### config.mk
export PLATFORM = ihp-sg13g2
export DESIGN_NAME = multicycle_sequencer
export DESIGN_NICKNAME = d
export VERILOG_FILES = /design/src/rtl/proc16_pkg.sv /design/src/rtl/instr_class_decode.sv /design/src/rtl/multicycle_sequencer.sv
export SDC_FILE = /design/constraint.sdc
export NUM_CORES = 1
export LEC_CHECK = 0
export BUFFER_PORTS_ARGS = -buffer_cell sg13g2_buf_2
export CAP_MARGIN = 0
export CORE_MARGIN = 24
export CORE_UTILIZATION = 40
export DETAILED_ROUTE_END_ITERATION = 7
export PLACE_DENSITY = 0.69
export REMOVE_ABC_BUFFERS = 1
export SLEW_MARGIN = 15
export SYNTH_ARGS = -nofsm -noshare
export SYNTH_HDL_FRONTEND = slang
export SYNTH_SLANG_ARGS = --single-unit
export TNS_END_PERCENT = 5
### constraint.sdc
create_clock -name clk -period 1.4 [get_ports clk]
set_input_delay 0.07 -clock clk [delete_from_list [all_inputs] [get_ports clk]]
set_output_delay 0.07 -clock clk [all_outputs]
set_load 0.02 [all_outputs]
### src/rtl/proc16_pkg.sv
// Shared opcode, ALU-select and PC-source encodings plus the sequencer state type
// for the multi-cycle 16-bit processor control path.
package proc16_pkg;

    localparam logic [3:0] OP_RTYPE = 4'h0;
    localparam logic [3:0] OP_LW    = 4'h1;
    localparam logic [3:0] OP_SW    = 4'h2;
    localparam logic [3:0] OP_ADDI  = 4'h3;
    localparam logic [3:0] OP_BEQ   = 4'h4;
    localparam logic [3:0] OP_BNE   = 4'h5;
    localparam logic [3:0] OP_JMP   = 4'h6;

    localparam logic [3:0] ALU_ADD = 4'h0;
    localparam logic [3:0] ALU_SUB = 4'h1;
    localparam logic [3:0] ALU_SLL = 4'h2;
    localparam logic [3:0] ALU_AND = 4'h3;

    localparam logic [1:0] PC_SEQ    = 2'd0;
    localparam logic [1:0] PC_BRANCH = 2'd1;
    localparam logic [1:0] PC_JUMP   = 2'd2;

    typedef enum logic [2:0] {
        IDLE   = 3'd0,
        FETCH  = 3'd1,
        DECODE = 3'd2,
        EXEC   = 3'd3,
        MEM    = 3'd4,
        WB     = 3'd5,
        HALT   = 3'd6
    } state_e;

    typedef struct packed {
        logic is_r;
        logic is_lw;
        logic is_sw;
        logic is_addi;
        logic is_beq;
        logic is_bne;
        logic is_jmp;
        logic is_illegal;
    } instr_class_t;

endpackage

### src/rtl/instr_class_decode.sv
// Combinational instruction classifier: opcode/function field to one-hot class flags.
// R-type is only legal for the four implemented ALU functions.
module instr_class_decode
    import proc16_pkg::*;
(
    input  logic [3:0]   opcode_i,
    input  logic [3:0]   function_code_i,
    output instr_class_t class_o
);

    always_comb begin
        class_o = '0;
        case (opcode_i)
            OP_RTYPE: begin
                if (function_code_i <= ALU_AND) class_o.is_r = 1'b1;
                else                            class_o.is_illegal = 1'b1;
            end
            OP_LW:   class_o.is_lw   = 1'b1;
            OP_SW:   class_o.is_sw   = 1'b1;
            OP_ADDI: class_o.is_addi = 1'b1;
            OP_BEQ:  class_o.is_beq  = 1'b1;
            OP_BNE:  class_o.is_bne  = 1'b1;
            OP_JMP:  class_o.is_jmp  = 1'b1;
            default: class_o.is_illegal = 1'b1;
        endcase
    end

endmodule

### src/rtl/multicycle_sequencer.sv
// Multi-cycle fetch/decode/execute/mem/writeback control FSM with memory watchdog.
// Optional feature macro: ILLEGAL_TRAP_EN (illegal instruction halts and sets illegal_op).
//
// state  | meaning
// IDLE   | waiting for run
// FETCH  | instruction read from PC, waits for mem_ready
// DECODE | IR latched; jmp/illegal resolve here
// EXEC   | ALU operation; branches resolve here
// MEM    | data access at ALU address, waits for mem_ready
// WB     | register file write
// HALT   | watchdog or trap; exit only by reset
module multicycle_sequencer
    import proc16_pkg::*;
#(
    parameter int MEM_TIMEOUT = 255,
    parameter int TO_W        = 8
) (
    input  logic       clk,
    input  logic       reset,
    input  logic       run,
    input  logic [3:0] opcode,
    input  logic [3:0] function_code,
    input  logic       alu_zero,
    input  logic       mem_ready,
    output logic       mem_req,
    output logic       mem_we,
    output logic       mem_addr_sel,
    output logic       ir_write,
    output logic       pc_write,
    output logic [1:0] pc_src,
    output logic       reg_write,
    output logic       reg_dst,
    output logic       reg_write_source,
    output logic       alu_source,
    output logic [3:0] alu_op,
    output logic       instr_retired,
    output logic       mem_timeout,
    output logic       illegal_op
);

    state_e          state_q, state_d;
    logic [TO_W-1:0] wdog_q, wdog_d;
    logic [TO_W-1:0] wdog_inc;
    logic            wdog_expire;
    logic            timeout_q, timeout_d;
    logic            retire;
    instr_class_t    cls;

    instr_class_decode u_class (
        .opcode_i        (opcode),
        .function_code_i (function_code),
        .class_o         (cls)
    );

    assign wdog_inc    = wdog_q + TO_W'(1);
    assign wdog_expire = (MEM_TIMEOUT != 0) && (wdog_inc == TO_W'(MEM_TIMEOUT));

`ifdef ILLEGAL_TRAP_EN
    logic illegal_q, illegal_d;

    always_ff @(posedge clk) begin
        if (reset) illegal_q <= 1'b0;
        else       illegal_q <= illegal_d;
    end

    assign illegal_op = illegal_q;
`else
    assign illegal_op = 1'b0;
`endif

    always_ff @(posedge clk) begin
        if (reset) begin
            state_q   <= IDLE;
            wdog_q    <= '0;
            timeout_q <= 1'b0;
        end else begin
            state_q   <= state_d;
            wdog_q    <= wdog_d;
            timeout_q <= timeout_d;
        end
    end

    always_comb begin
        state_d          = state_q;
        wdog_d           = '0;
        timeout_d        = timeout_q;
        retire           = 1'b0;
        mem_req          = 1'b0;
        mem_we           = 1'b0;
        mem_addr_sel     = 1'b0;
        ir_write         = 1'b0;
        pc_write         = 1'b0;
        pc_src           = PC_SEQ;
        reg_write        = 1'b0;
        reg_dst          = 1'b0;
        reg_write_source = 1'b0;
        alu_source       = 1'b0;
        alu_op           = ALU_ADD;
`ifdef ILLEGAL_TRAP_EN
        illegal_d        = illegal_q;
`endif

        case (state_q)
            IDLE: begin
                if (run) state_d = FETCH;
            end
            FETCH: begin
                mem_req = 1'b1;
                if (mem_ready) begin
                    ir_write = 1'b1;
                    pc_write = 1'b1;
                    state_d  = DECODE;
                end else begin
                    // Counter only runs while stalled, so it is zero on every entry to FETCH/MEM.
                    wdog_d = wdog_inc;
                    if (wdog_expire) begin
                        state_d   = HALT;
                        timeout_d = 1'b1;
                    end
                end
            end
            DECODE: begin
                if (cls.is_jmp) begin
                    pc_write = 1'b1;
                    pc_src   = PC_JUMP;
                    retire   = 1'b1;
                end else if (cls.is_illegal) begin
`ifdef ILLEGAL_TRAP_EN
                    state_d   = HALT;
                    illegal_d = 1'b1;
`else
                    retire = 1'b1;
`endif
                end else begin
                    state_d = EXEC;
                end
            end
            EXEC: begin
                if (cls.is_r) begin
                    alu_op  = function_code;
                    state_d = WB;
                end else if (cls.is_addi) begin
                    alu_source = 1'b1;
                    state_d    = WB;
                end else if (cls.is_lw || cls.is_sw) begin
                    alu_source = 1'b1;
                    state_d    = MEM;
                end else begin
                    alu_op   = ALU_SUB;
                    pc_src   = PC_BRANCH;
                    pc_write = (cls.is_beq & alu_zero) | (cls.is_bne & ~alu_zero);
                    retire   = 1'b1;
                end
            end
            MEM: begin
                mem_req      = 1'b1;
                mem_addr_sel = 1'b1;
                alu_source   = 1'b1;
                mem_we       = cls.is_sw;
                if (mem_ready) begin
                    if (cls.is_sw) retire  = 1'b1;
                    else           state_d = WB;
                end else begin
                    wdog_d = wdog_inc;
                    if (wdog_expire) begin
                        state_d   = HALT;
                        timeout_d = 1'b1;
                    end
                end
            end
            WB: begin
                reg_write = 1'b1;
                if (cls.is_r) begin
                    reg_dst = 1'b1;
                    alu_op  = function_code;
                end
                alu_source       = cls.is_addi;
                reg_write_source = cls.is_lw;
                retire           = 1'b1;
            end
            HALT: begin
                state_d = HALT;
            end
            default: begin
                state_d = IDLE;
            end
        endcase

        instr_retired = retire;
        if (retire) state_d = run ? FETCH : IDLE;
    end

    assign mem_timeout = timeout_q;

endmodule

==> results of run 1 <==
flip-flops by register name, summed over array words and instances, names as in the netlist:
signal / count
wdog_q: 8
state_q: 3
mem_timeout: 1
cell usage after synthesis:
master / count
nand2_1: 7
a21o_1: 3
or3_1: 1
buf_2: 1
tielo: 1
or2_1: 5
nor3_1: 6
xnor2_1: 3
inv_1: 4
mux2_1: 2
and3_1: 2
tiehi: 1
nand3_1: 2
o21ai_1: 4
nand2_2: 1
buf_1: 3
nor4_1: 7
dfrbpq_1: 12
and2_1: 2
nor2b_1: 4
nand2b_1: 7
nand4_1: 3
xor2_1: 4
a221oi_1: 2
nor2_1: 17
nor3_2: 2
buf_8: 1
a21oi_1: 6
layout make-up:
class	count	area (um2)	share of cell area, %
sequential	12	588	30.8
multi-input combinational	90	902	47.3
timing repair buffer	29	259	13.6
tie	15	109	5.71
clock buffer	3	27.2	1.43
inverter	4	21.8	1.14
routing by layer:
metal   vias up  GRT usage [%]  wire [um]
Metal1      460              -          -
Metal2      367           9.37       1790
Metal3       20           6.28       1460
Metal4        0              0         78
Metal5        -              0          0
worst max-delay path: stages (launching register included):
cell      delay [ns]
dfrbpq_1        0.25
nand2b_2        0.19
nor2_1          0.14
nand2_1         0.11
nor4_1          0.14
buf_2           0.15
where the power goes:
group	switching, uW	internal [uW]	total [uW]
logic	51.3	34.7	86.1
registers	5.50	467	473
clock network	62.1	42.8	105
through the flow:
step	cells	utilization, %
after global placement	150	53.0
after detailed placement	150	53.0
after global routing	153	53.9
final	153	53.9
after floorplan	121	-
after CTS	153	53.7
logic make-up (layout without fill, tap and decap cells):
logic type	count (synthesis)	in the layout	share of synthesized area [%]
AO/OA/AOI/OAI	15	15	10.0
buffers and inverters	9	36	4.84
AND/OR/NAND/NOR	66	66	38.1
multiplexers	2	2	2.30
XOR/XNOR	7	7	6.45
other	2	15	0.922
flip-flops	12	12	37.3
worst paths after layout:
path | start | endpoint | slack (ns) | cells after the start
worst max-delay path | state_q[1]$_SDFFE_PP0P_ | reg_dst | 0.19 | 5
worst max register to register | wdog_q[3]$_SDFF_PP0_ | state_q[1]$_SDFFE_PP0P_ | 0.33 | 5
worst min register to register | wdog_q[0]$_SDFF_PP0_ | wdog_q[0]$_SDFF_PP0_ | 0.29 | 1
worst min-delay path | reset | mem_timeout$_SDFFE_PP0P_ | 0.06 | 2
placed cells by master (no fill, tap or decap):
cell type  count
xnor2_1        3
nor3_1         6
nand2b_1       6
tiehi         12
a221oi_1       2
mux2_1         2
nand4_1        3
buf_2         30
nor2b_1        4
nor4_1         7
and3_1         2
buf_1          2
a21oi_1        6
inv_1          4
nand2b_2       1
and2_1         2
nand3_1        2
or2_1          5
nand2_1        7
dfrbpq_1      12
a21o_1         3
nor2_1        17
or3_1          1
xor2_1         4
tielo          3
nor3_2         2
o21ai_1        4
nand2_2        1
timing repair:
action                                  4_1_cts  5_1_grt
endpoints found under the setup margin        0        1
endpoints found under the hold margin         0        0
gates resized for setup                       0        1
setup buffers                                 0        0
==> flow_summary_export.csv, run 1 <==
group,metric,value,unit
place,place_congestion,0.510,
grt,grt_pass1_wl,5.17,mm
timing,hold_ws,0.0592,ns
timing,max_freq,823,MHz
logic_synthesis,ys_seq_elements,12,
setup_path,cp.arrival,1.14,ns
cts,tritoncts,"built",
grt,overflow,0,
timing,setup_viol,0,
logic_synthesis,synth_warnings,1,
logic_synthesis,yosys.area.top_type_share,37.3,%
route,wirelength,3.33,mm
place,dpl_cell_area,0.00187,mm2
route,ant_nets,0,
cts,cts_max_level,1,
timing,rsz0062_at_grt,"false",
cts,cts_buffer_depth,2,
cts,insertion_delay,0.16,ns
logic_synthesis,synth_top_area_cell,"dfrbpq_1",
route,vias_per_cell,5.54,
grt,grt_pass1_vias,879,
timing,slew_violations,0,
place,dp_slack,0.340,ns
route,via_count,847,
power,leakage,0.107,uW
floorplanning,ioPinCount,31,
timing,worst_slew_pin_slew,0.204,ns
finish,stdcell_area,0.00191,mm2
logic_synthesis,syn_inst,113,
cts,clock_sinks,12,
hold_path,worst_hold_path_type,"input port to flop",
power,power_density,348,mW/mm2
power,max-vdd-ir-drop,4.20,mV
floorplanning,die-area,0.0123,mm2
route,drt_pass1_iterations,6,
floorplanning,die_h,111,um
logic_synthesis,ys_types,28,
cts,clkSlewWorstSetupHoldPaths,0.06,ns
status,status,"finished, final reports clean",
logic_synthesis,synth_seq_area_share,37.3,%
timing,fin_tns_setup,0,ns
timing,finClkSkew,0.00269,ns
setup_path,path_class,"flop to primary output",
floorplanning,core_region_area,0.00354,mm2
setup_path,cp.required,1.33,ns
setup_path,cp-start-kind,"flop",
place,dp_hpwl,2.84,mm
timing,drv_fanout,0,
place,place.port_buffers,27,
floorplanning,initial_core_util,44.5,%
finish,fill_cells,218,
finish,drive_gt1_share,22.2,%
timing,min_period_over_period,86.8,%
finish,n_antenna_cell,0,
grt,antenna_found_initial,0,
finish,nNetsFinal,168,
logic_synthesis,synthTopCellsByArea,"dfrbpq_1 (37%), nor2_1 (7.8%), nor4_1 (4.8%)",
route,first_iter_violations,51,
timing,period_minus_slack,1.21,ns
finish,syn_to_final_growth,21.1,%
setup_path,end_kind,"primary output",
setup_path,critPathMaxFanout,8,
grt,grt_max_degree,9,
logic_synthesis,postSynthAreaPerCell,13.9,um2
timing,finalHoldViolCount,0,
timing,maxSlewHeadroom,91.9,%
floorplanning,rows,15,
route,post-route-drc-count,0,
cts,cts_hold_buf,0,
logic_synthesis,syn_area,0.00157,mm2
grt,grt.total_usage,3.82,%
cts,ctsRootBufferMaster,"buf_2",
cts,cts_buffers,3,
floorplanning,taps,0,
floorplanning,die_w,111,um
timing,fin_ws,0.185,ns
route,routedWlPerCell,21.7,um
power,power.total,664,uW
run,timing.max_cap.violations,0,
Note: power is estimated with default switching activity, not from simulation.
==> inputs of run 2 (changes only) <==
--- a/config.mk
+++ b/config.mk
@@ -5,13 +5,14 @@
 export SDC_FILE = /design/constraint.sdc
 export NUM_CORES = 1
 export LEC_CHECK = 0
+export ABC_AREA = 1
 export BUFFER_PORTS_ARGS = -buffer_cell sg13g2_buf_2
 export CAP_MARGIN = 0
-export CORE_MARGIN = 24
 export CORE_UTILIZATION = 40
 export DETAILED_ROUTE_END_ITERATION = 7
 export PLACE_DENSITY = 0.69
 export REMOVE_ABC_BUFFERS = 1
+export SETUP_SLACK_MARGIN = 0.5
 export SLEW_MARGIN = 15
 export SYNTH_ARGS = -nofsm -noshare
 export SYNTH_HDL_FRONTEND = slang
==> run 2 against run 1 <==
Worst setup slack better by 0.12 ns. Largest power group unchanged. Final cell count up 34%. Area after synthesis up 0.81%. Largest cell class unchanged. Count of clock-buffer cells in the layout unchanged. Flip-flop and latch count unchanged.
==> flow_summary_export.csv, run 2 <==
group,metric,value,unit
place,place_congestion,0.454,
route,ant_nets,0,
finish,largest_register_ffs,8,
logic_synthesis,yosysMostFrequentCell,"inv_1",
grt,grt_pass1_wl,6.39,mm
status,status,"finished, final reports clean",
power,leakage,0.102,uW
power,p_seq_share,55.1,%
setup_path,critPathSlowestCell,"dfrbpq_2",
power,comb_power_share,33.0,%
logic_synthesis,ys_seq_elements,12,
finish,final_cell_mix,"buf_2 (32), buf_1 (29), inv_1 (20), nor2_1 (13), nand2_1 (13)",
setup_path,crit_path_cell_trace,"nand2_2 > nor2_2 > nand3_1 > nand2_1 > nand2_1 > nand2_2 > nand2_1 > nand2_1 > nand2_1 > a21oi_2",
floorplanning,initial_core_util,42.1,%
timing,drv_fanout,0,
route,post-route-drc-count,0,
route,wl_metal2,2.34,mm
finish,nNetsFinal,220,
place,dp_hpwl,2.80,mm
logic_synthesis,synth_top_area_cell,"dfrbpq_1",
logic_synthesis,ys.flop_type,"dfrbpq_1",
logic_synthesis,syn_area,0.00159,mm2
hold_path,worstHoldPathCells,3,
finish,fill_cells,227,
power,max-vdd-ir-drop,3.73,mV
setup_path,slowest_delay,0.22,ns
logic_synthesis,synth_seq_area_share,37.0,%
logic_synthesis,postSynthAreaPerCell,12.1,um2
cts,clkSlewWorstSetupHoldPaths,0.07,ns
timing,slew_violations,0,
route,wirelength,4.19,mm
power,swShare,28.6,%
cts,cts_hold_buf,0,
finish,drive_gt1_share,32.2,%
route,first_iter_violations,120,
logic_synthesis,ys_types,25,
route,via_count,1067,
finish,final-seq-area,599,um2
timing,rsz0062_at_grt,"true",
cts,cts_max_level,1,
cts,cts_buffer_depth,2,
route,routedWlPerCell,20.4,um
timing,fin_tns_setup,0,ns
timing,min_period_over_period,78.4,%
cts,ctsRootBufferMaster,"buf_2",
finish,fin_cells,205,
finish,final_common_cell,"buf_2",
grt,grt_max_degree,7,
run,timing.max_cap.violations,0,
floorplanning,rows,16,
route,route.metal4.wl,273,um
finish,regMostFlops,"wdog_q",
setup_path,cp-start-kind,"flop",
setup_path,cp.arrival,1.14,ns
timing,period_minus_slack,1.10,ns
power,power_density,407,mW/mm2
route,wl_metal3,1.57,mm
grt,overflow,0,
grt,antenna_found_initial,0,
logic_synthesis,synth_warnings,1,
timing,worst_slew_pin_slew,0.187,ns
setup_path,cp_top_family,"simple AND/OR/NAND/NOR gates",
floorplanning,core_region_area,0.00377,mm2
logic_synthesis,synthTopCellsByArea,"dfrbpq_1 (37%), inv_1 (7.9%), nor2_1 (7.8%)",
setup_path,end_kind,"flop",
logic_synthesis,syn_inst,131,
setup_path,cp.required,1.45,ns
setup_path,path_class,"flop to flop",
setup_path,crit_top_cell,"nand2_1",
cts,insertion_delay,0.17,ns
route,drt_pass1_iterations,4,
floorplanning,ioPinCount,31,
setup_path,worst-r2r-cell-count,10,
power,clockPowerShare,11.9,%
grt,grt_pass1_vias,1026,
cts,clock_sinks,12,
floorplanning,taps,0,
power,p_int,663,uW
finish,multi_input_area,862,um2
cts,cts_buffers,3,
setup_path,critPathMaxFanout,4,
setup_path,crit_cells,10,
route,vias_per_cell,5.20,
hold_path,worst_hold_path_type,"input port to flop",
timing,finClkSkew,0.00205,ns
timing,max_freq,911,MHz
place,dp_cells,169,
timing,finalHoldViolCount,0,
grt,grt.total_usage,6.20,%
place,place.port_buffers,27,
floorplanning,die_w,98,um
finish,syn_to_final_growth,43.5,%
floorplanning,die-area,0.00960,mm2
power,p_sw,265,uW
timing,maxSlewHeadroom,92.5,%
setup_path,crit_buf_inv,0,
cts,tritoncts,"built",
logic_synthesis,yosys.area.top_type_share,37.0,%
logic_synthesis,ys_top_cells_by_count,"inv_1 (23), nor2_1 (17), nand2_1 (14)",
finish,n_antenna_cell,0,
timing,setup_viol,0,
floorplanning,die_h,98,um
==> run 2: cell count changes after synthesis, moves of 3 or more <==
cell,before,now
nor2_2,0,3
xor2_1,4,0
nand2_1,7,14
a21oi_1,6,13
inv_1,4,23
nand2_2,1,4
nand3_1,2,5
nand2b_1,7,1
nor4_1,7,1
or2_1,5,1
==> run 2: final cells by class <==
class                      count  share of cell area [%]
tie                           15                    4.78
multi-input combinational     89                    37.8
clock buffer                   3                    1.19
timing repair buffer          62                    23.7
sequential                    12                    26.3
inverter                      24                    6.21
==> run 2: final timing paths <==
path / from / endpoint / slack (ns)
setup / recovery: wdog_q[1]$_SDFF_PP0_ / state_q[0]$_SDFFE_PP0P_ / 0.30
hold / removal: run / state_q[0]$_SDFFE_PP0P_ / 0.12
setup reg to reg: wdog_q[1]$_SDFF_PP0_ / state_q[0]$_SDFFE_PP0P_ / 0.30
hold reg to reg: mem_timeout$_SDFFE_PP0P_ / mem_timeout$_SDFFE_PP0P_ / 0.30
==> run 2: power groups by stage <==
stage / logic (uW) / clock network (uW) / registers, uW
2_1_floorplan: 137 / 0 / 512
3_3_place_gp: 206 / 0 / 514
3_5_place_dp: 209 / 0 / 516
4_1_cts: 277 / 111 / 510
5_1_grt: 333 / 124 / 512
6_report: 307 / 110 / 511
==> run 2: kinds of logic (layout without fill, tap and decap cells) <==
| group | Yosys count | count (layout) | share of synthesized area (%) |
|---|---|---|---|
| flip-flops | 12 | 12 | 37.0 |
| other | 2 | 15 | 0.914 |
| buffers and inverters | 28 | 89 | 10.2 |
| XOR/XNOR | 1 | 1 | 0.914 |
| AO/OA/AOI/OAI | 20 | 20 | 12.0 |
| AND/OR/NAND/NOR | 68 | 68 | 39.0 |
==> run 2: timing repair <==
action / CTS / global route
pin swaps: 12 / 7
setup buffers: 28 / 5
setup endpoints to repair: 24 / 26
resized for setup: 16 / 6
==> run 2: through the flow <==
stage | util (%) | power [uW] | hold slack (ns) | setup WS (ns) | area (um2)
global route | 60.4 | 969 | 0.0969 | 0.189 | 2280
global placement | 50.7 | 719 | 0.281 | 0.302 | 1910
finish | 60.4 | 928 | 0.118 | 0.302 | 2280
detailed placement | 50.7 | 724 | 0.279 | 0.236 | 1910
CTS | 58.9 | 898 | 0.0929 | 0.346 | 2220
floorplan | - | 649 | 0.186 | 0.241 | 1650
==> run 2: worst reg2reg max path, delay by kind of cell, from the launching register on <==
kind             cells  stage delay, ns
flip-flops           1            0.22
AND/OR/NAND/NOR      9            0.69
AO/OA/AOI/OAI        1            0.07
==> run 2: routing by layer <==
layer,global-route usage (%),part of all wire (%),vias to the layer above
Metal4,0.681,6.5,0
Metal5,0,0,-
Metal3,8.16,37,50
Metal1,-,-,561
Metal2,17.3,56,456
==> inputs of run 3 (changes only) <==
--- a/config.mk
+++ b/config.mk
@@ -5,7 +5,7 @@
 export SDC_FILE = /design/constraint.sdc
 export NUM_CORES = 1
 export LEC_CHECK = 0
-export ABC_AREA = 1
+export ABC_AREA = 0
 export BUFFER_PORTS_ARGS = -buffer_cell sg13g2_buf_2
 export CAP_MARGIN = 0
 export CORE_UTILIZATION = 40
==> constraint.sdc (replaced) <==
create_clock -name clk -period 1.1 [get_ports clk]
set_input_delay 0.055 -clock clk [delete_from_list [all_inputs] [get_ports clk]]
set_output_delay 0.055 -clock clk [all_outputs]
set_load 0.02 [all_outputs]
==> run 3 against run 2 <==
Combinational power decreased by 53%. Final cell count shrank 19%. Worst setup slack got worse by 0.27 ns. First-iteration DRC count is 13% lower. Hold slack got worse by 0.077 ns. Utilization is 3.1 points lower. Design area down 5.2%. Die area fell by 0.52%. Global-route usage down 0.75 points. Non-clock buffer count shrank 20. Highest routed layer unchanged.
==> flow_summary_export.csv, run 3 (synthesis results as in run 1) <==
group,metric,value,unit
status,status,"finished, final reports clean",
cts,insertion_delay,0.17,ns
timing,period_minus_slack,1.07,ns
finish,final_common_cell,"buf_2",
grt,grt.total_usage,5.45,%
timing,finClkSkew,0.00171,ns
power,max-vdd-ir-drop,2.79,mV
place,dpl_cell_area,0.00189,mm2
finish,drive_gt1_share,36.7,%
timing,worst_slew_pin_slew,0.213,ns
timing,fin_tns_setup,0,ns
setup_path,path_class,"flop to primary output",
timing,min_period_over_period,97.5,%
floorplanning,die-area,0.00955,mm2
finish,nNetsFinal,181,
cts,cts_hold_buf,0,
cts,clock_sinks,12,
setup_path,critPathSlowestCell,"dfrbpq_2",
timing,max_freq,933,MHz
run,timing.max_cap.violations,0,
route,routedWlPerCell,21.4,um
grt,grt_pass1_vias,976,
setup_path,slowest_delay,0.22,ns
floorplanning,core_region_area,0.00377,mm2
finish,final_cell_mix,"buf_2 (34), nor2_1 (12), tiehi (12), nand2_1 (7), buf_1 (7)",
power,leakage,0.112,uW
grt,grt_pass1_wl,5.81,mm
finish,n_antenna_cell,0,
route,drt_pass1_iterations,4,
hold_path,worst_hold_path_type,"input port to flop",
cts,clkSlewWorstSetupHoldPaths,0.07,ns
floorplanning,taps,0,
cts,ctsRootBufferMaster,"buf_2",
route,vias_per_cell,5.84,
place,dp_hpwl,2.75,mm
cts,cts_max_level,1,
floorplanning,die_w,97.7,um
finish,largest_register_ffs,8,
finish,fill_cells,211,
floorplanning,ioPinCount,31,
route,first_iter_violations,105,
grt,grt_max_degree,9,
power,power_density,409,mW/mm2
finish,regMostFlops,"wdog_q",
setup_path,end_kind,"primary output",
route,ant_nets,0,
route,via_count,969,
cts,tritoncts,"built",
timing,finalHoldViolCount,0,
place,place.port_buffers,27,
grt,overflow,0,
setup_path,crit_path_cell_trace,"nand2b_2 > buf_2 > a21oi_2 > and3_1 > a21o_1 > buf_8",
power,power.total,885,uW
finish,syn_to_final_growth,37.2,%
timing,rsz0062_at_grt,"true",
setup_path,cp.arrival,1.02,ns
timing,slew_violations,0,
timing,setup_viol,0,
floorplanning,initial_core_util,41.7,%
cts,cts_buffers,3,
cts,cts_buffer_depth,2,
place,place_congestion,0.451,
route,post-route-drc-count,0,
finish,final-seq-area,599,um2
finish,stdcell_area,0.00216,mm2
timing,maxSlewHeadroom,91.5,%
route,wirelength,3.55,mm
setup_path,critPathMaxFanout,4,
timing,drv_fanout,0,
grt,antenna_found_initial,0,
floorplanning,die_h,97.7,um
setup_path,cp-start-kind,"flop",
finish,multi_input_area,978,um2
floorplanning,rows,16,
setup_path,cp.required,1.04,ns
==> run 3: cell types whose count changed in the layout (fill, tap and decap cells not counted), moves of 4 or more <==
cell / before / now
xor2_1: 0 / 4
inv_1: 20 / 4
nand2_2: 5 / 1
buf_1: 29 / 7
nor4_1: 1 / 5
nand2_1: 13 / 7
or2_1: 1 / 5
a21oi_1: 12 / 4
==> run 3: layout make-up <==
class / instances / area share [%]
Clock buffer: 3 / 1.26
Tie cell: 15 / 5.04
Inverter: 4 / 1.01
Sequential cell: 12 / 27.7
Multi-Input combinational cell: 90 / 45.3
Timing Repair Buffer: 42 / 19.7
==> run 3: critical path: cells and delay by family, from the launching register on <==
kind	cells	cell delay, ns
AO/OA/AOI/OAI	2	0.19
buffers and inverters	2	0.18
flip-flops	1	0.22
AND/OR/NAND/NOR	2	0.27
==> run 3: final timing paths <==
path	endpoint	startpoint	cells after the start	slack (ns)
max	alu_op[0]	state_q[2]$_SDFFE_PP0P_	6	0.03
min	mem_timeout$_SDFFE_PP0P_	reset	2	0.04
max reg2reg	state_q[1]$_SDFFE_PP0P_	wdog_q[3]$_SDFF_PP0_	6	0.07
min reg2reg	wdog_q[0]$_SDFF_PP0_	wdog_q[0]$_SDFF_PP0_	1	0.30
==> run 3: timing repair <==
item | CTS | global route
endpoints found under the setup margin | 26 | 26
resized for setup | 6 | 23
setup buffers | 11 | 0
gates cloned | 0 | 0
pin swaps | 1 | 13
==> run 3: through the flow <==
step                worst slack (ns)  utilization (%)  hold WS [ns]  cells
floorplan                     0.0304                -         0.129    121
global placement               0.108             50.0         0.220    152
detailed placement            0.0603             50.0         0.220    152
CTS                           0.0451             53.6        0.0392    166
global route                 -0.0487             57.3        0.0232    166
finish                        0.0280             57.3        0.0406    166
==> run 3: power by group <==
part           internal [uW]  switching (uW)
logic                   62.6            80.2
clock network           54.6            85.8
registers                596            4.92
==> run 3: metal layers <==
| metal | wire length [um] | up-vias | track usage, % |
|---|---|---|---|
| Metal3 | 1290 | 44 | 7.38 |
| Metal5 | 0 | - | 0 |
| Metal4 | 195 | 0 | 0.681 |
| Metal1 | - | 489 | - |
| Metal2 | 2070 | 436 | 14.8 |
